### config.mk
export PLATFORM = ihp-sg13g2
export DESIGN_NAME = wrr_arbiter
export DESIGN_NICKNAME = d
export VERILOG_FILES = /design/src/rtl/wrr_arbiter_pkg.sv /design/src/rtl/wrr_arbiter_rr_pick.sv /design/src/rtl/wrr_arbiter.sv
export SDC_FILE = /design/constraint.sdc
export NUM_CORES = 1
export LEC_CHECK = 0
export BUFFER_PORTS_ARGS = -buffer_cell sg13g2_buf_2
export CORE_MARGIN = 20
export CORE_UTILIZATION = 30
export CTS_BUF_LIST = sg13g2_buf_16
export DETAILED_ROUTE_END_ITERATION = 16
export PLACE_DENSITY = 0.59
export SYNTH_ARGS = -nofsm -noshare
export SYNTH_HDL_FRONTEND = slang
export SYNTH_SLANG_ARGS = --single-unit
### constraint.sdc
create_clock -name clk -period 1.45 [get_ports clk]
set_input_delay 0.0725 -clock clk [delete_from_list [all_inputs] [get_ports clk]]
set_output_delay 0.0725 -clock clk [all_outputs]
set_load 0.05 [all_outputs]
### src/rtl/wrr_arbiter_pkg.sv
// Shared definitions for the arbiter family: default sizes, FSM state type
// and the effective-weight clamp.
package arb_pkg;

   localparam int unsigned N_REQ_DEF    = 4;
   localparam int unsigned WEIGHT_W_DEF = 4;

   typedef enum logic {
      IDLE  = 1'b0,
      GRANT = 1'b1
   } state_t;

   // A programmed weight of zero still earns one granted cycle.
   function automatic int unsigned eff_weight(input int unsigned w);
      return (w == 0) ? 1 : w;
   endfunction

endpackage

### src/rtl/wrr_arbiter_rr_pick.sv
// Rotating-priority picker: first set request at or after ptr, wrapping to 0.
module rr_pick #(
   parameter int unsigned N_REQ = 4,
   parameter int unsigned ID_W  = $clog2(N_REQ)
) (
   input  logic [N_REQ-1:0] req,
   input  logic [ID_W-1:0]  ptr,
   output logic             found,
   output logic [ID_W-1:0]  idx
);

   always_comb begin
      found = 1'b0;
      idx   = '0;
      for (int unsigned k = 0; k < N_REQ; k++) begin
         int unsigned w_cand;
         w_cand = (32'(ptr) + k) % N_REQ;
         if (!found && req[w_cand]) begin
            found = 1'b1;
            idx   = ID_W'(w_cand);
         end
      end
   end

endmodule

### src/rtl/wrr_arbiter.sv
// Weighted round-robin arbiter: the winner keeps a registered one-hot grant
// for up to its effective weight in cycles, then priority rotates past it.
module wrr_arbiter
   import arb_pkg::*;
#(
   parameter int unsigned N_REQ    = N_REQ_DEF,
   parameter int unsigned WEIGHT_W = WEIGHT_W_DEF,
   parameter int unsigned ID_W     = $clog2(N_REQ)
) (
   input  logic                      clk,
   input  logic                      rst,
   input  logic [N_REQ-1:0]          req,
   input  logic [N_REQ*WEIGHT_W-1:0] weight,
   output logic [N_REQ-1:0]          grant,
   output logic [ID_W-1:0]           grant_id,
   output logic                      busy
);

   state_t               r_state, w_state_nx;
   logic [N_REQ-1:0]     r_grant, w_grant_nx;
   logic [ID_W-1:0]      r_grant_id, w_id_nx;
   logic [ID_W-1:0]      r_ptr, w_ptr_nx;
   logic [WEIGHT_W-1:0]  r_credit, w_credit_nx;
   logic                 w_found;
   logic [ID_W-1:0]      w_idx;
   logic [ID_W-1:0]      w_idx_inc;
   logic [WEIGHT_W-1:0]  w_win_weight;
   logic                 w_release;

   // r_ptr always holds owner+1 while granted, so a single picker serves both
   // the IDLE search and the release search; a still-requesting owner is
   // reached last in the wrap and is only re-granted when alone.
   rr_pick #(
      .N_REQ (N_REQ),
      .ID_W  (ID_W)
   ) u_pick (
      .req   (req),
      .ptr   (r_ptr),
      .found (w_found),
      .idx   (w_idx)
   );

   always_comb begin
      w_win_weight = WEIGHT_W'(eff_weight(32'(weight[w_idx*WEIGHT_W +: WEIGHT_W])));
      w_idx_inc    = (32'(w_idx) == N_REQ - 1) ? '0 : w_idx + 1'b1;
      w_release    = (r_state == GRANT) && (!req[r_grant_id] || (r_credit == WEIGHT_W'(1)));
   end

   always_comb begin
      w_state_nx  = r_state;
      w_grant_nx  = r_grant;
      w_id_nx     = r_grant_id;
      w_ptr_nx    = r_ptr;
      w_credit_nx = r_credit;
      if ((r_state == IDLE) || w_release) begin
         if (w_found) begin
            w_state_nx  = GRANT;
            w_grant_nx  = N_REQ'(1) << w_idx;
            w_id_nx     = w_idx;
            w_ptr_nx    = w_idx_inc;
            w_credit_nx = w_win_weight;
         end else begin
            w_state_nx  = IDLE;
            w_grant_nx  = '0;
            w_id_nx     = '0;
            w_credit_nx = '0;
         end
      end else begin
         w_credit_nx = r_credit - 1'b1;
      end
   end

   always_ff @(posedge clk) begin
      if (rst) begin
         r_state    <= IDLE;
         r_grant    <= '0;
         r_grant_id <= '0;
         r_ptr      <= '0;
         r_credit   <= '0;
      end else begin
         r_state    <= w_state_nx;
         r_grant    <= w_grant_nx;
         r_grant_id <= w_id_nx;
         r_ptr      <= w_ptr_nx;
         r_credit   <= w_credit_nx;
      end
   end

   assign grant    = r_grant;
   assign grant_id = r_grant_id;
   assign busy     = |r_grant;

endmodule

==> results.sh <==
export IMPL_power_per_cell_area_mw_per_mm2=712
export IMPL_floorplan_rows=17
export IMPL_cp_max_fo=4
export IMPL_peakVddDrop_mv=2.71
export IMPL_max_clock_path_buffers=2
export IMPL_post_dp_hpwl_mm=2.67
export IMPL_largest_family_of_logic_cells_by_synthesized_area="simple AND/OR/NAND/NOR gates"
export IMPL_worst_slack_ns=0.165
export IMPL_outcome="completed"
export IMPL_worst_reg_to_reg_path_cell_count=7
export IMPL_max_freq_mhz=778
export IMPL_timing_worst_slew_pin_value_ns=0.213
export IMPL_clk_transition_reported_paths_ns=0.02
export IMPL_tapCellCount=0
export IMPL_num_cts_buffers=3
export IMPL_finalWeightedCongestion=0.571
export IMPL_worstSkewPairLatency_ns=0.12
export IMPL_criticalPathCategory="flip-flop to flip-flop"
export IMPL_multi_input_comb_area_sq_um=724
export IMPL_share_of_the_synthesized_area_in_compound_gates_ao_oa_aoi_oai_pct=13.3
export IMPL_fanout_violations=0
export IMPL_setup_total_negative_slack_ns=0
export IMPL_post_synth_mux_area_share_pct=13.1
export IMPL_rr_endpoint="r_credit[0]"
export IMPL_worst_path_buf_inv=2
export IMPL_regToRegSetupSlack_ns=0.16
export IMPL_fin_util_pct=43.5
export IMPL_setup_worst_path_start_class="flip-flop"
export IMPL_rsz_0062_raised_after_global_routing="no"
export IMPL_synth_cells=83
export IMPL_regToRegStartpoint="r_ptr[0]"
export IMPL_antenna_violations_before_repair=0
export IMPL_mostFrequentLayoutCell="sg13g2_buf_2"
export IMPL_slew_limit_headroom_pct=91.5
export IMPL_sequential_cell_area_fraction_in_the_yosys_report_pct=43.7
export IMPL_layout_common_cells="sg13g2_buf_2 (28), sg13g2_dfrbpq_1 (13), sg13g2_tiehi (13)"
export IMPL_timing_critical_path_slowest_stage_cell="sg13g2_mux4_1"
export IMPL_period_share_pct=88.6
export IMPL_io_pins=29
export IMPL_timing_hold_worst_class="input pin to flip-flop"
export IMPL_wire_length_of_the_first_global_routing_pass_mm=5.16
export IMPL_core_area_sq_mm=0.00444
export IMPL_synth_warning_count=1
export IMPL_detail_route_iter0_violations=64
export IMPL_vias_in_the_first_global_route=818
export IMPL_overall_global_routing_resource_usage_pct=4.03
export IMPL_fin_worst_skew_ns=0.000854
export IMPL_crit_path_cell_trace="inv_4 > a221oi_1 > o21ai_1 > buf_1 > mux4_1 > or4_1 > a21oi_2"
export IMPL_synth_simple_gate_area_share_pct=19.3
export IMPL_cap_viol_max_count=0
export IMPL_number_of_levels_in_the_clock_h_tree=1
export IMPL_final_net_count=152
export IMPL_floorplan_initialDensity_pct=32.8
export IMPL_routed_via_density=5.65
export IMPL_timing_final_max_slew_violations=0
export IMPL_route_detailed_wl_per_inst_um=25.3
export IMPL_ys_flop_type="sg13g2_dfrbpq_1"
export IMPL_final_hold_violation_count=0
export IMPL_regArea_sq_um=637
export IMPL_cts_hold_fix_buffers=0
export IMPL_cts_root_buffer_cell="sg13g2_buf_16"
export IMPL_antennaDiodeCount=0
export IMPL_remaining_drc_errors=0
export IMPL_tritoncts="done"
export IMPL_placement_setup_worst_slack_ns=0.177
export IMPL_final_routed_wirelength_mm=3.27
export IMPL_die_height_um=110
export IMPL_post_cts_resized=0
export IMPL_routed_via_count=729
export IMPL_synth_cell_area_sq_mm=0.00146
export IMPL_timing_critical_path_to_type="flip-flop"
export IMPL_number_of_detailed_routing_iterations_run_before_antenna_repair=4
export IMPL_nFillCells=287
export IMPL_synth_xor_xnor_area_share_pct=3.98
export IMPL_arrival_time_of_data_at_the_critical_path_endpoint_ns=1.28
export IMPL_grt_start_max_net_pins=8
export IMPL_path_depth=7
export IMPL_critical_path_max_stage_delay_ns=0.28
export IMPL_globalRoute_totalOverflow=0
export IMPL_placement_io_buffers=28
export IMPL_cp_startpoint="r_ptr[0]"
export IMPL_endpoint="r_credit[0]"
export IMPL_post_synth_cell_area_avg_sq_um=17.6
export IMPL_leakage_nw=165
export IMPL_final_setup_vio_count=0
export IMPL_drive_gt1_share_pct=27.9
export IMPL_ys_types=28
export IMPL_fp_dieArea_sq_mm=0.0120
export IMPL_postSynthRegisterBits=13
export IMPL_final_period_minus_worst_setup_slack_ns=1.29
export IMPL_antenna_violating_nets_post_route=0
export IMPL_die_x_um=110
export IMPL_post_cts_setup_buffers=0
export IMPL_area_delta_synth_final_pct=32.6
export IMPL_cp_data_required_time_ns=1.45
export IMPL_clkSinkCount=13
export IMPL_crit_family="multiplexers"
-- where the power goes --
group,switching [mW],internal [mW]
clock network,0.107,0.303
registers,0.0335,0.565
logic,0.200,0.169
total,0.340,1.04
-- worst register-to-register path: stages (launching register included) --
cell,delay [ns]
sg13g2_dfrbpq_1,0.19
sg13g2_inv_4,0.04
sg13g2_a221oi_1,0.07
sg13g2_o21ai_1,0.13
sg13g2_buf_1,0.18
sg13g2_mux4_1,0.28
sg13g2_or4_1,0.20
sg13g2_a21oi_2,0.07
-- final cells by class --
type | instances | area share, %
Timing Repair Buffer | 34 | 15.4
Inverter | 6 | 2.06
Tie cell | 13 | 4.88
Clock inverter | 1 | 0.281
Multi-Input combinational cell | 59 | 37.4
Sequential cell | 13 | 32.9
Clock buffer | 3 | 7.04
-- stage by stage --
stage / hold WS (ns) / instance area (sq um) / total power [mW] / cells
floorplan: 0.125 / 1550 / 0.879 / 95
global placement: 0.250 / 1790 / 0.961 / 125
detailed placement: 0.245 / 1790 / 0.967 / 125
CTS: 0.110 / 1930 / 1.39 / 129
global route: 0.114 / 1930 / 1.44 / 129
finish: 0.119 / 1930 / 1.38 / 129
-- how the worst min path moves through the flow --
stage / cells after the start / endpoint / startpoint
floorplan: 1 / grant[2] / rst
finish: 2 / grant_id[1] / rst
global route: 2 / grant_id[1] / rst
global placement: 2 / grant[2] / rst
detailed placement: 2 / grant_id[1] / rst
CTS: 2 / grant_id[1] / rst
-- routing by layer --
metal	wire length (um)	track usage (%)	vias up
Metal1	-	-	394
Metal2	1530	9.12	327
Metal3	1710	7.21	8
Metal4	25	0	0
Metal5	0	0	-
-- cells in the mapped netlist, drive strengths merged (2+ instances only) --
library cell | instances | area, sq um
a21oi | 7 | 68.9
a221oi | 2 | 29.0
a22oi | 6 | 65.1
buf | 4 | 50.8
dfrbpq | 13 | 637
inv | 6 | 39.9
mux4 | 5 | 191
nand2 | 5 | 36.3
nor2 | 13 | 98.0
nor2b | 2 | 21.8
nor3 | 5 | 45.4
o21ai | 2 | 18.1
or4 | 2 | 29.0
xnor2 | 2 | 29.0
xor2 | 2 | 29.0
-- kinds of logic (layout without fill, tap and decap cells) --
family,Yosys count,in the layout
AND/OR/NAND/NOR,32,32
AO/OA/AOI/OAI,18,18
flip-flops,13,13
buffers and inverters,10,44
multiplexers,5,5
XOR/XNOR,4,4
other,1,13
-- sequential cells by signal (all words and copies together) (netlist names) --
register and cells:
grant_id 2, grant 4, r_ptr 2, r_state 1, r_credit 4
No activity file was read; power rests on OpenSTA's default activity.
